### src/rtl/saph_fpu_cvtcmp.sv
`timescale 1ns/1ps
// FP32 compare/min/max/sign/convert unit: fixed LATENCY cycles from accept to q_trig, one request per cycle.
// No backpressure: d_ready is held high from the first edge after reset, and the pipeline never stalls.
module saph_fpu_cvtcmp #(
    parameter int LATENCY = 2,
    parameter int MODE_W  = 4
) (
    input  logic                   clk,
    input  logic                   rst,
    output logic [2**MODE_W-1:0]   has_modes,
    output logic                   d_ready,
    input  logic                   d_trig,
    input  logic [MODE_W-1:0]      d_mode,
    input  logic [31:0]            d_lhs,
    input  logic [31:0]            d_rhs,
    output logic                   q_trig,
    output logic [31:0]            q_res
);

    localparam int NRES = (LATENCY > 1) ? LATENCY - 1 : 1;
    localparam logic [31:0] FP_ONE = 32'h3F80_0000;
    localparam logic [31:0] QNAN   = 32'h7FC0_0000;

    if (LATENCY < 1 || LATENCY > 8) begin : g_bad_latency
        $error("saph_fpu_cvtcmp: LATENCY must be in 1..8");
    end

    for (genvar g = 0; g < 2**MODE_W; g++) begin : g_modes
        if (g >= 4 && g <= 12) begin : g_on
            assign has_modes[g] = 1'b1;
        end else begin : g_off
            assign has_modes[g] = 1'b0;
        end
    end

    function automatic logic is_nan(input logic [31:0] x);
        return (x[30:23] == 8'hFF) && (x[22:0] != 23'd0);
    endfunction

    // Magnitude with denormals flushed to zero.
    function automatic logic [30:0] fmag(input logic [31:0] x);
        return (x[30:23] == 8'd0) ? 31'd0 : x[30:0];
    endfunction

    // Ordered less-than on non-NaN inputs; zero_signed makes -0 < +0 for min/max.
    function automatic logic lt_num(input logic [31:0] a, input logic [31:0] b, input logic zero_signed);
        logic [30:0] ma;
        logic [30:0] mb;
        ma = fmag(a);
        mb = fmag(b);
        if (ma == 31'd0 && mb == 31'd0) return zero_signed && a[31] && !b[31];
        if (a[31] != b[31])             return a[31];
        if (!a[31])                     return ma < mb;
        return ma > mb;
    endfunction

    function automatic logic eq_num(input logic [31:0] a, input logic [31:0] b);
        return (fmag(a) == fmag(b)) && ((a[31] == b[31]) || (fmag(a) == 31'd0));
    endfunction

    function automatic logic [31:0] itof(input logic [31:0] x);
        logic [31:0] m;
        logic [31:0] sh;
        logic [30:0] body;
        logic        rnd;
        int          p;
        if (x == 32'd0) return 32'd0;
        m = x[31] ? -x : x;
        p = 0;
        for (int i = 0; i < 32; i++) begin
            if (m[i]) p = i;
        end
        sh   = m << (31 - p);
        rnd  = sh[7] && ((|sh[6:0]) || sh[8]);
        // A mantissa carry out of rounding bumps the exponent naturally.
        body = {8'(127 + p), sh[30:8]} + 31'(rnd);
        return {x[31], body};
    endfunction

    function automatic logic [31:0] ftoi(input logic [31:0] x);
        logic [31:0] sig;
        logic [31:0] m;
        int          e;
        e = int'(x[30:23]);
        if (is_nan(x)) return 32'd0;
        if (e < 127)   return 32'd0;
        if (e >= 158)  return x[31] ? 32'h8000_0000 : 32'h7FFF_FFFF;
        sig = {8'd0, 1'b1, x[22:0]};
        m   = (e - 127 >= 23) ? (sig << (e - 150)) : (sig >> (150 - e));
        return x[31] ? -m : m;
    endfunction

    function automatic logic [31:0] calc(input logic [MODE_W-1:0] mode,
                                         input logic [31:0] a, input logic [31:0] b);
        logic any_nan;
        any_nan = is_nan(a) || is_nan(b);
        case (int'(mode))
            4, 5: begin
                if (is_nan(a) && is_nan(b)) return QNAN;
                if (is_nan(a))              return b;
                if (is_nan(b))              return a;
                if (int'(mode) == 4)        return lt_num(b, a, 1'b1) ? b : a;
                return lt_num(a, b, 1'b1) ? b : a;
            end
            6:  return (!any_nan && lt_num(a, b, 1'b0)) ? FP_ONE : 32'd0;
            7:  return (!any_nan && (lt_num(a, b, 1'b0) || eq_num(a, b))) ? FP_ONE : 32'd0;
            8:  return (!any_nan && eq_num(a, b)) ? FP_ONE : 32'd0;
            9:  return itof(a);
            10: return ftoi(a);
            11: return {1'b0, a[30:0]};
            12: return {~a[31], a[30:0]};
            default: return 32'd0;
        endcase
    endfunction

    logic              accept;
    logic              c_vld;
    logic [MODE_W-1:0] c_mode;
    logic [31:0]       c_lhs;
    logic [31:0]       c_rhs;
    logic [31:0]       c_res;
    logic              p_vld [NRES];
    logic [31:0]       p_res [NRES];

    assign accept = d_trig && d_ready;

    always_ff @(posedge clk or posedge rst) begin
        if (rst) d_ready <= 1'b0;
        else     d_ready <= 1'b1;
    end

    if (LATENCY == 1) begin : g_direct
        assign c_vld  = accept;
        assign c_mode = d_mode;
        assign c_lhs  = d_lhs;
        assign c_rhs  = d_rhs;
    end else begin : g_stage
        always_ff @(posedge clk or posedge rst) begin
            if (rst) begin
                c_vld  <= 1'b0;
                c_mode <= '0;
                c_lhs  <= 32'd0;
                c_rhs  <= 32'd0;
            end else begin
                c_vld <= accept;
                if (accept) begin
                    c_mode <= d_mode;
                    c_lhs  <= d_lhs;
                    c_rhs  <= d_rhs;
                end
            end
        end
    end

    assign c_res = calc(c_mode, c_lhs, c_rhs);

    // Result registers only load on a valid so the final stage holds between pulses.
    always_ff @(posedge clk or posedge rst) begin
        if (rst) begin
            for (int i = 0; i < NRES; i++) begin
                p_vld[i] <= 1'b0;
                p_res[i] <= 32'd0;
            end
        end else begin
            p_vld[0] <= c_vld;
            if (c_vld) p_res[0] <= c_res;
            for (int i = 1; i < NRES; i++) begin
                p_vld[i] <= p_vld[i-1];
                if (p_vld[i-1]) p_res[i] <= p_res[i-1];
            end
        end
    end

    assign q_trig = p_vld[NRES-1];
    assign q_res  = p_res[NRES-1];

endmodule

### config.mk
export PLATFORM = ihp-sg13g2
export DESIGN_NAME = saph_fpu_cvtcmp
export DESIGN_NICKNAME = d
export VERILOG_FILES = /design/src/rtl/saph_fpu_cvtcmp.sv
export SDC_FILE = /design/constraint.sdc
export NUM_CORES = 1
export LEC_CHECK = 0
export BUFFER_PORTS_ARGS = -buffer_cell sg13g2_buf_2
export CAP_MARGIN = 20
export CORE_ASPECT_RATIO = 0.6
export CORE_UTILIZATION = 35
export CTS_BUF_LIST = sg13g2_buf_8
export DETAILED_ROUTE_END_ITERATION = 12
export GPL_TIMING_DRIVEN = 0
export PLACE_DENSITY = 0.49
export SETUP_SLACK_MARGIN = 0.05
export SLEW_MARGIN = 30
export SYNTH_ARGS = -nofsm -noshare
export SYNTH_HDL_FRONTEND = slang
export SYNTH_SLANG_ARGS = --single-unit
### constraint.sdc
create_clock -name clk -period 4.6 [get_ports clk]
set_clock_uncertainty 0.15 [all_clocks]
set_input_delay 0.46 -clock clk [delete_from_list [all_inputs] [get_ports clk]]
set_output_delay 0.46 -clock clk [all_outputs]
set_load 0.05 [all_outputs]
Yosys cells after proc, flatten, opt, wreduce, memory -nomap -nowiden:

Index checks and enable logic that the tools add are counted.

* register bits: 103
* input port bits: 71

* add/sub/neg operators: 8
* order comparisons: 7
* equal/unequal tests: 16
* shifts and indexed selects: 3
* mux-type cells: 171
* bitwise logic cells: 1
* reductions and logical operators: 28

Operators with widths (number)
* two-way mux 32 bit: 54
* case mux 32 bit (8 select lines): 1
* two-way mux 1 bit: 111
* two-way mux 30 bit: 3
* negator 32 bit: 2
* greater-than comparator 31 bit: 2
* logical NOT 31 bit: 2
* less-than comparator 31 bit: 2
* two-way mux 31 bit: 2
* nonzero test 23 bit: 2
* logical NOT 32 bit: 1
* << shifter 24 x 32 -> 32 bit: 1
* << shifter 32 x 32 -> 31 bit: 1
* right shift 24 x 32 -> 32 bit: 1
* subtractor 6 x 32 -> 32 bit, first input constant: 1
* adder 31 x 1 -> 31 bit: 1
* == test 31 bit: 1
* == test 4 bit, second input constant: 6
* == test 4 x 3 -> 1 bit, second input constant: 4
* == test 8 bit, second input constant: 2
* logical NOT 8 bit: 2
* logical AND 1 bit: 12
* greater-or-equal comparator 9 x 6 -> 1 bit, second input constant: 1
* subtractor 8 x 7 -> 9 bit, second input constant: 1
* other kinds (12): 18

Longest topological paths before layout:

Gate-level depths: netlist of run 1.

* depth after elaboration: 46
* depth in mapped cells: 26

Worst setup path before layout of run 1:

No wires, ideal clock.

* kind: register to register
* start: reg c_lhs[10]
* end: reg p_res (netlist bit q_res[20])
* arrival: 3009 ps
* required time: 4333 ps
* setup slack: 1324 ps
* cell stages (with the launch flop): 26
* path buffers: 10
* clock period less this slack: 3276 ps
* cell sequence: dfrbpq_1 > buf_4 > nor4_2 > and3_1 > buf_8 > nand4_1 > buf_4 > o21ai_1 > buf_4 > mux2_2 > o21ai_1 > nand3_1 > buf_8 > buf_16 > mux2_1 > buf_8 > and2_1 > nand3_1 > a221oi_1 > buf_2 > nand4_1 > buf_4 > or4_1 > buf_4 > or3_1 > and3_1

* longest elaborated chain between the ends: 34
* elaborated cells between the ends (all ways): 99

RTL lines
* from (decl): line 119 `logic [31:0] c_lhs;`
* from (signal assigned): line 148 `c_lhs <= d_lhs;`
* negator 32 bit: line 68 `m = x[31] ? -x : x;`
* two-way mux 32 bit: line 68
* two-way mux 32 bit (22 in series): line 71 `if (m[i]) p = i;`
* two-way mux 32 bit: line 68
* two-way mux 32 bit: line 97 `case (int'(mode))`
* subtractor 6 x 32 -> 32 bit: line 73 `sh = m << (31 - p);`
* << shifter 32 x 32 -> 31 bit: line 73
* OR reduction 7 bit: line 74 `rnd = sh[7] && ((|sh[6:0]) || sh[8]);`
* logical OR 1 bit: line 74
* logical AND 1 bit: line 74
* adder 31 x 1 -> 31 bit: line 76 `body = {8'(127 + p), sh[30:8]} + 31'(rnd);`
* two-way mux 32 bit: line 68
* case mux 32 bit (8 select lines) *: line 97
* to (signal, indexed assignment): line 169 `if (p_vld[i-1]) p_res[i] <= p_res[i-1];`
* to (decl): line 123 `logic [31:0] p_res [NRES];`

Mark *: on every way between the ends. The rest lies on a longest branch, timed or not. The select of a mux whose other input is x is not followed.
A chain may end at the register's enable or synchronous reset.

Final worst setup path of run 1:

* start: reg c_lhs[16]
* end: reg p_res (netlist bit q_res[23])

* longest elaborated chain between the ends: 28
* elaborated cells between the ends (all ways): 117

RTL lines (line)
* negator 32 bit: 68
* two-way mux 32 bit: 68
* two-way mux 32 bit (16 in series): 71
* two-way mux 32 bit: 68
* two-way mux 32 bit: 97
* subtractor 6 x 32 -> 32 bit: 73
* << shifter 32 x 32 -> 31 bit: 73
* OR reduction 7 bit: 74
* logical OR 1 bit: 74
* logical AND 1 bit: 74
* adder 31 x 1 -> 31 bit: 76
* two-way mux 32 bit: 68
* case mux 32 bit (8 select lines) *: 97

Marked as above.

==> flow_summary.yaml, run 1 <==
critical_path:
  end_kind: "register"
  path_class: "reg2reg"
  worst-path-buf-inv: 14
  critPathMaxFanout: 8
  startpoint: "c_lhs[16]"
  cpMaxStageDelayCell: "buf_1"
  crit_family: "buffers and inverters"
  arrival_ns: 4.47
  slowest_delay_ns: 0.32
  required_ns: 4.58
  rr_startpoint: "c_lhs[16]"
  start_kind: "register"
power:
  leakagePower_nw: 3184
  p_seq_share_pct: 23.0
  p_comb_share_pct: 67.6
  p_per_area_mw_per_mm2: 192.5
  power_frac_clock_pct: 9.4
  swShare_pct: 46.35
  p_int_mw: 3.373
  ir_worst_vdd_v: 0.003225
  p_switching_mw: 2.917
place:
  place_area_mm2: 0.03153
  pre_cts_ws_ns: -0.8348
  post-dp-hpwl_mm: 106.9
  io_buffers: 104
  place.gp.congestion: 0.6448
cts:
  cts_buffers: 17
  clkLatencyLatePin_ns: 0.27
  path_clk_slew_ns: 0.04
  holdBufCountCts: 0
  cts.sinks: 103
  htreeDepth: 4
  cts.path.max_buffers: 2
  cts_root_buf: "buf_8"
  cts_tree: "built"
yosys:
  synth.distinct_cells: 41
  ys_ff_latch: 103
  yosysTopAreaCellShare_pct: 17.35
  ys_warn_count: 1
  synth_ff_type: "dfrbpq_1"
  yosysMostFrequentCell: "buf_1"
  synth-seq-area-share_pct: 17.35
  synth_area_leaders: "dfrbpq_1 17%, mux2_1 14%, mux4_1 8.0%"
  syn_inst: 2206
  synth_largest_area_cell: "dfrbpq_1"
  syn_area_mm2: 0.02908
  avgSynthCellArea_um2: 13.18
  synth_common_cells: "234 x buf_1, 225 x mux2_1, 178 x nand2_1"
sta:
  fmax_ghz: 0.2228
  relSlewSlack_pct: 78.13
  rsz0062_at_grt: "true"
  final-max-slew-violation-count: 0
  period_needed_ns: 4.489
  drv_fanout: 1
  holdWs_ns: 0.06476
  fin_crit_sh_pct: 97.59
  finalSetupTns_ns: 0
  finalHoldViolations: 0
  finalSetupViolCount: 0
  fin_ws_ns: 0.1109
  worst_slew_pin_slew_ns: 0.5484
global_routing:
  grt_pass1_wl_mm: 171.7
  grt_usage_pct: 15.26
  grt_pass1_vias: 19150
  grt_max_degree: 17
  overflow: 0
  antenna_found_initial: 0
drt:
  num_vias: 19310
  wire_per_inst_um: 48.64
  route.detailed.drc: 0
  antenna_left: 0
  vias_per_cell: 7.465
  first_pass_iters: 5
  routed_wl_mm: 125.8
  drtIter0Drc: 1550
floorplanning:
  placeableCoreArea_mm2: 0.08145
  die_h_um: 258.3
  io_pins: 121
  rows: 58
  n_tap_cell: 0
  die_w_um: 407.1
  start_util_pct: 35.70
  dieArea_mm2: 0.1051
finish:
  n_fill_cell: 5341
  fin_area_mm2: 0.03269
  layout-drive-gt1-share_pct: 14.11
  syn2layout_area_growth_pct: 12.40
  fin_nets: 2651
  antenna_cells: 0
status:
  status: "complete, but fails checks"
  violations: "max-fanout violations"
min_path:
  hp-class: "reg2reg"
  hp-start: "c_vld"
run:
  maxCapViolations: 0
==> layer usage <==
metal / up-vias / wire length (µm) / global-route usage, %
Metal1: 8745 / - / -
Metal3: 1093 / 65110 / 29.14
Metal4: 278 / 8331 / 1.545
Metal2: 9195 / 44420 / 26.61
Metal5: - / 7978 / 3.014
==> flip-flops by register name, indices dropped and copies added (netlist names) <==
| register | count |
|---|---|
| q_res | 32 |
| c_mode | 4 |
| d_ready | 1 |
| c_lhs | 32 |
| c_vld | 1 |
| q_trig | 1 |
| c_rhs | 32 |
==> per-stage QoR <==
step                      utilization [%]  power (mW)  instances
after global placement              36.99       5.247       2325
after floorplan                         -       4.165       2221
after detailed placement            38.71       5.444       2518
after global routing                40.13       6.515       2587
final                               40.13       6.294       2587
after CTS                           39.62       6.077       2562
==> worst paths after layout <==
kind                        endpoint  slack (ns)  depth (start not counted)
setup / recovery           q_res[23]        0.11                         26
hold / removal                q_trig        0.06                          0
setup reg to reg           q_res[23]        0.11                         26
hold reg to reg               q_trig        0.06                          0
max in group asynchronous   c_lhs[6]        2.29                          8
min in group asynchronous   c_rhs[3]        0.85                          4
==> power by group through the flow <==
stage	Clock, mW	Combinational [mW]	Sequential (mW)
floorplan	0	2.58	1.58
global placement	0	3.77	1.47
detailed placement	0	3.98	1.46
CTS	0.600	4.03	1.45
global route	0.632	4.42	1.46
finish	0.590	4.25	1.45
==> layout make-up <==
type	instances	area [µm²]	share of cell area (%)
repair buffers	341	2965	9.070
tie cells	17	123.4	0.3775
inverters	78	430.0	1.316
flip-flops and latches	103	5046	15.44
clock buffers	17	401.0	1.227
plain buffers	361	3271	10.01
multi-input cells	1661	20400	62.41
clock inverters	9	48.99	0.1499
==> layout by cell type (no fill, tap or decap), drive strengths merged, types with 12 or more instances in the layout <==
master / n
o21ai: 172
nand3: 68
nor4: 40
xor2: 20
a21o: 44
xnor2: 71
a22oi: 74
nor3: 52
and4: 17
a221oi: 95
mux2: 228
or4: 14
nand2: 181
or2: 21
buf: 719
nand4: 46
nand3b: 12
inv: 87
a21oi: 130
nor2b: 39
dfrbpq: 103
and3: 27
nand2b: 38
nor2: 138
mux4: 61
and2: 63
==> timing repair <==
item | in CTS | in global routing
pin swaps | 14 | 32
endpoints found under the hold margin | 0 | 0
endpoints found under the setup margin | 32 | 31
setup buffers | 18 | 26
resized for setup | 45 | 56
==> kinds of logic (layout without fill, tap and decap cells) <==
kind of cell	count (synthesis)	in the layout	synth area share, %
and+or+nand+nor	766	766	24.21
AOI/OAI and AO/OA	515	515	18.89
buffers and inverters	440	806	12.72
muxes	289	289	22.24
DFF	103	103	17.35
xor gates and xnor gates	91	91	4.543
other	2	17	0.04992
No activity file was read; power rests on OpenSTA's default activity.
==> run 2: changes to the inputs <==
--- a/config.mk
+++ b/config.mk
@@ -13,6 +13,7 @@
 export DETAILED_ROUTE_END_ITERATION = 12
 export GPL_TIMING_DRIVEN = 0
 export PLACE_DENSITY = 0.49
+export REMOVE_ABC_BUFFERS = 1
 export SETUP_SLACK_MARGIN = 0.05
 export SLEW_MARGIN = 30
 export SYNTH_ARGS = -nofsm -noshare
==> run 2 against run 1 <==
  * The flow still finishes with violations (max-fanout violations)
  * Global-route usage shrank 2.1 points
  * Count of clock-buffer cells in the layout is the same
  * Fmax is essentially flat
  * Final cell count shrank 8.9%
  * Wire length shrank 13%
  * Critical path type unchanged
  * Largest cell class unchanged
  * Highest routed layer unchanged
==> flow_summary.yaml, run 2 (synthesis results as in run 1) <==
status:
  violations: "max-fanout violations"
  status: "complete, but fails checks"
sta:
  period_needed_ns: 4.485
  finalSetupViolCount: 0
  fin_ws_ns: 0.1150
  drv_fanout: 1
  fmax_ghz: 0.2230
  fin_crit_sh_pct: 97.50
  relSlewSlack_pct: 76.48
  rsz0062_at_grt: "true"
  finalHoldViolations: 0
  final-max-slew-violation-count: 0
  worst_slew_pin_slew_ns: 0.5897
critical_path:
  required_ns: 4.58
  arrival_ns: 4.47
  path_cells: "buf_1, buf_2, buf_1, and2_1, buf_2, xnor2_1, buf_1, and2_1, nand4_1, o21ai_1, or3_1, nor4_2, nand4_1, buf_4, nor3_2, and4_1, and3_1, nand3_1, a221oi_1, a21oi_1"
  startpoint: "c_lhs[25]"
  rrSetupSlack_ns: 0.12
  end_kind: "register"
  cp_common_cell: "buf_1"
  endpoint: "q_res[31]"
  critPathMaxFanout: 8
  path_class: "reg2reg"
  worst-path-stages: 20
  start_kind: "register"
  worst-path-buf-inv: 6
  crit_family: "simple AND/OR/NAND/NOR gates"
  rr_startpoint: "c_lhs[25]"
  cpMaxStageDelayCell: "a221oi_1"
  reg2reg_to: "q_res[31]"
  slowest_delay_ns: 0.43
  rr_worst_depth: 20
place:
  dp_cells: 2278
  post-dp-hpwl_mm: 90.70
  io_buffers: 104
  place.gp.congestion: 0.5942
  pre_cts_ws_ns: -1.494
cts:
  path_clk_slew_ns: 0.04
  cts_root_buf: "buf_8"
  cts_buffers: 17
  cts_tree: "built"
  clkLatencyLatePin_ns: 0.26
  cts.sinks: 103
  holdBufCountCts: 0
  cts.path.max_buffers: 2
  htreeDepth: 4
drt:
  wl_metal4_mm: 6.478
  metal2Wirelength_mm: 38.92
  routed_wl_mm: 109.0
  drtIter0Drc: 1559
  top_layer: "Metal5"
  antenna_left: 0
  vias_per_cell: 7.625
  route.detailed.drc: 0
  num_vias: 17970
  wire_per_inst_um: 46.28
  first_pass_iters: 4
  wl_metal3_mm: 59.16
finish:
  final_cell_count_no_fill: 2356
  antenna_cells: 0
  layout-drive-gt1-share_pct: 10.78
  syn2layout_area_growth_pct: 4.193
  final_core_util_pct: 37.20
  fin_nets: 2420
  mostFrequentLayoutCell: "buf_1"
  final_cell_mix: "287 x buf_1, 218 x mux2_1, 176 x nand2_1"
floorplanning:
  placeableCoreArea_mm2: 0.08145
  n_tap_cell: 0
  io_pins: 121
  die_w_um: 407.1
  die_h_um: 258.3
  start_util_pct: 35.70
  dieArea_mm2: 0.1051
  rows: 58
power:
  p_seq_share_pct: 26.4
  ir_worst_vdd_v: 0.003622
  p_per_area_mw_per_mm2: 192.2
  leakagePower_nw: 3310
  p_switching_mw: 2.663
  swShare_pct: 45.72
  power_frac_clock_pct: 9.9
  finalPower_mw: 5.824
  p_comb_share_pct: 63.7
  p_int_mw: 3.158
global_routing:
  grt_pass1_vias: 17990
  overflow: 0
  grt_usage_pct: 13.14
  grt_max_degree: 17
  antenna_found_initial: 0
  grt_pass1_wl_mm: 150.7
min_path:
  hp-class: "reg2reg"
  hp-start: "q_res[7]"
run:
  maxCapViolations: 0
[run 2: how the worst min path moves through the flow]
stage	cells past startpoint	to	slack (ns)
2_1_floorplan	1	c_rhs[29]	0.17
4_1_cts	2	q_res[0]	0.15
3_3_place_gp	2	q_res[30]	0.14
3_5_place_dp	2	q_res[0]	0.14
5_1_grt	2	q_res[11]	0.17
6_report	2	q_res[7]	0.15
[run 2: power by group through the flow]
stage	sequential, mW	clock, mW	combinational, mW
floorplan	1.75	0	2.27
global placement	1.80	0	3.24
detailed placement	1.52	0	3.50
CTS	1.52	0.579	3.56
global route	1.55	0.620	3.88
finish	1.54	0.575	3.71
[run 2: layout make-up]
class                           instances  area, µm²
Clock buffer                           17      401.0
Clock inverter                          9      48.99
Fill cell                            5399      51150
Inverter                               78      430.0
Multi-Input combinational cell       1661      20390
Sequential cell                       103       5057
Tie cell                               17      123.4
Timing Repair Buffer                  471       3850
[run 2: through the flow]
stage               instance area (µm²)  hold WS, ns  setup TNS [ns]
finish                            30300       0.1521               0
global route                      30300       0.1705               0
CTS                               29990       0.1509               0
detailed placement                29150       0.1402          -26.37
global placement                  26860       0.1351         -124.45
floorplan                         25920       0.1686          -48.98
[run 2: worst reg2reg max path, stage delays in order (launching register included)]
cell and delay [ns]:
dfrbpq_1 0.17, buf_1 0.18, buf_2 0.25, buf_1 0.24, and2_1 0.21, buf_2 0.20
xnor2_1 0.17, buf_1 0.20, and2_1 0.23, nand4_1 0.14, o21ai_1 0.15, or3_1 0.23
nor4_2 0.15, nand4_1 0.16, buf_4 0.14, nor3_2 0.17, and4_1 0.24, and3_1 0.17
nand3_1 0.23, a221oi_1 0.44, a21oi_1 0.14
[run 2: repair_timing]
action                                  4_1_cts  5_1_grt
endpoints found under the setup margin       32       26
setup buffers                                36       25
resized for setup                            43       57
pin swaps                                    30       21
[run 2: routing by layer]
| layer | track usage (%) | up-vias |
|---|---|---|
| Metal1 | - | 8258 |
| Metal2 | 23.10 | 8526 |
| Metal3 | 26.13 | 1003 |
| Metal4 | 0.8134 | 178 |
| Metal5 | 1.826 | - |
==> run 3: changes to the inputs <==
--- a/config.mk
+++ b/config.mk
@@ -5,6 +5,8 @@
 export SDC_FILE = /design/constraint.sdc
 export NUM_CORES = 1
 export LEC_CHECK = 0
+export ABC_AREA = 1
+export ABC_CLOCK_PERIOD_IN_PS = 4600
 export BUFFER_PORTS_ARGS = -buffer_cell sg13g2_buf_2
 export CAP_MARGIN = 20
 export CORE_ASPECT_RATIO = 0.6
@@ -12,7 +14,7 @@
 export CTS_BUF_LIST = sg13g2_buf_8
 export DETAILED_ROUTE_END_ITERATION = 12
 export GPL_TIMING_DRIVEN = 0
-export PLACE_DENSITY = 0.49
+export PLACE_DENSITY = 0.5
 export REMOVE_ABC_BUFFERS = 1
 export SETUP_SLACK_MARGIN = 0.05
 export SLEW_MARGIN = 30
==> run 3 against run 2 <==
  * The run ends with max-fanout violations, negative setup slack unresolved
  * Via count down 2.7%
  * Core utilization up 6.0 points
  * Wire length down 19%
  * Register-to-register slack worse by 0.83 ns
  * Critical path type unchanged
  * Critical endpoint is now q_res[24]
==> flow_summary.yaml, run 3 <==
run:
  maxCapViolations: 0
critical_path:
  worst-path-buf-inv: 8
  end_kind: "register"
  slowest_delay_ns: 0.20
  critPathMaxFanout: 4
  rrSetupSlack_ns: -0.72
  cp_common_cell: "nor2_2"
  path_class: "reg2reg"
  start_kind: "register"
  required_ns: 4.58
  crit_family: "simple AND/OR/NAND/NOR gates"
  arrival_ns: 5.30
  cpMaxStageDelayCell: "dfrbpq_2"
min_path:
  hp-class: "reg2reg"
finish:
  syn2layout_area_growth_pct: 21.93
  mostFrequentLayoutCell: "buf_1"
  final_cell_mix: "451 x buf_1, 379 x nand2_1, 232 x nor2_1"
  final_core_util_pct: 43.22
  fin_nets: 2767
  n_fill_cell: 4389
  antenna_cells: 0
  final_cell_count_no_fill: 2703
  layout-drive-gt1-share_pct: 13.98
place:
  post-dp-hpwl_mm: 70.08
  place.gp.congestion: 0.5933
  dp_cells: 2352
  io_buffers: 104
global_routing:
  grt_usage_pct: 13.32
  grt_pass1_wl_mm: 127.4
  grt_max_degree: 17
  antenna_found_initial: 0
  grt_pass1_vias: 17190
  overflow: 0
status:
  violations: "max-fanout violations, negative setup slack"
  status: "complete, but fails checks"
floorplanning:
  io_pins: 121
  start_util_pct: 35.45
  die_w_um: 366.3
  n_tap_cell: 0
  rows: 52
  die_h_um: 233.8
  placeableCoreArea_mm2: 0.06501
  dieArea_mm2: 0.08562
sta:
  worst_slew_pin_slew_ns: 0.6048
  drv_fanout: 1
  finalHoldViolations: 0
  fin_crit_sh_pct: 115.6
  final-max-slew-violation-count: 0
  fin_ws_ns: -0.7181
  finalSetupViolCount: 18
  fmax_ghz: 0.1880
  period_needed_ns: 5.318
  relSlewSlack_pct: 75.88
  holdWs_ns: 0.1515
  rsz0062_at_grt: "true"
yosys:
  yosysMostFrequentCell: "nand2_1"
  synth_ff_type: "dfrbpq_1"
  synth_largest_area_cell: "dfrbpq_1"
  syn_inst: 2213
  avgSynthCellArea_um2: 10.41
  synth.distinct_cells: 38
  synth_common_cells: "422 x nand2_1, 253 x nor2_1, 247 x inv_1"
  ys_ff_latch: 103
  syn_area_mm2: 0.02304
  synth-seq-area-share_pct: 21.90
  synth_area_leaders: "dfrbpq_1 22%, nand2_1 13%, a21oi_1 9.1%"
  yosysTopAreaCellShare_pct: 21.90
  ys_warn_count: 1
cts:
  cts_tree: "built"
  clkLatencyLatePin_ns: 0.26
  cts_buffers: 17
  cts.path.max_buffers: 2
  holdBufCountCts: 0
  htreeDepth: 4
  path_clk_slew_ns: 0.04
  cts.sinks: 103
  cts_root_buf: "buf_8"
drt:
  wire_per_inst_um: 32.87
  drtIter0Drc: 1425
  antenna_left: 0
  vias_per_cell: 6.468
  route.detailed.drc: 0
  first_pass_iters: 5
  routed_wl_mm: 88.85
  num_vias: 17480
power:
  p_per_area_mw_per_mm2: 179.9
  ir_worst_vdd_v: 0.007425
  leakagePower_nw: 2392
==> run 3: cell count changes in the layout (fill, tap and decap cells not counted), moves of 44 or more <==
cell      change
a21oi_1      +92
a221oi_1     -46
and2_1       -50
buf_1       +164
inv_1       +147
mux2_1      -199
mux4_1       -61
nand2_1     +203
nand2_2      +52
nand3_1      +68
nor2_1      +100
o21ai_1      +58
xnor2_1      -44
==> run 3: layout make-up <==
cell class | count | area (µm²) | share of cell area, %
Inverter | 256 | 1499 | 5.334
Tie cell | 17 | 123.4 | 0.4391
Clock inverter | 9 | 48.99 | 0.1744
Multi-Input combinational cell | 1659 | 15280 | 54.37
Timing Repair Buffer | 642 | 5685 | 20.23
Sequential cell | 103 | 5066 | 18.03
Clock buffer | 17 | 401.0 | 1.427
==> run 3: power breakdown <==
part	switching (mW)	internal (mW)	total (mW)
combinational	1.97	1.11	3.08
clock	0.267	0.276	0.545
sequential	0.0871	1.34	1.43
total	2.32	2.73	5.05
==> run 3: what timing repair did <==
item / 4_1_cts / 5_1_grt
setup buffers: 346 / 96
endpoints found under the setup margin: 32 / 30
pin swaps: 73 / 87
gates resized for setup: 164 / 126
==> run 3: layer usage <==
| layer | vias up | wire length, µm | global-route usage (%) |
|---|---|---|---|
| Metal4 | 102 | 7096 | 1.288 |
| Metal5 | - | 2581 | 1.095 |
| Metal3 | 1050 | 46730 | 26.10 |
| Metal2 | 7979 | 32440 | 24.42 |
| Metal1 | 8351 | - | - |
==> run 3: cell families after synthesis <==
| group | count (synthesis) | share of synthesized area, % |
|---|---|---|
| buf+inv | 449 | 13.33 |
| mux | 19 | 1.496 |
| xor+xnor | 35 | 2.205 |
| compound gates | 602 | 25.86 |
| flops | 103 | 21.90 |
| simple gates | 1003 | 35.15 |
| other cells | 2 | 0.06299 |
==> run 3: worst paths after layout <==
check,start,endpoint,cells past startpoint
max reg2reg,c_lhs[0],q_res[24],48
min in group asynchronous,rst,c_rhs[6],4
max,c_lhs[0],q_res[24],48
min reg2reg,q_res[14],q_res[14],2
max in group asynchronous,rst,q_res[10],7
min,q_res[14],q_res[14],2
==> run 3: metrics by stage <==
step                setup TNS, ns  area, µm²  power, mW  setup slack [ns]
floorplan                  -20.70      21490      2.992            -1.153
global placement          -111.85      22440      3.710            -4.364
detailed placement         -43.02      23980      3.802            -1.969
CTS                        -10.39      27630      4.845           -0.5690
global route               -14.90      28100      5.346            -1.017
finish                     -8.437      28100      5.054           -0.7181
==> run 3: worst register-to-register path: cells and delay by family, from the launching register on <==
family	cells	stage delay, ns
XOR/XNOR	2	0.24
buffers and inverters	8	0.68
AO/OA/AOI/OAI	3	0.34
flip-flops	1	0.20
AND/OR/NAND/NOR	35	3.61
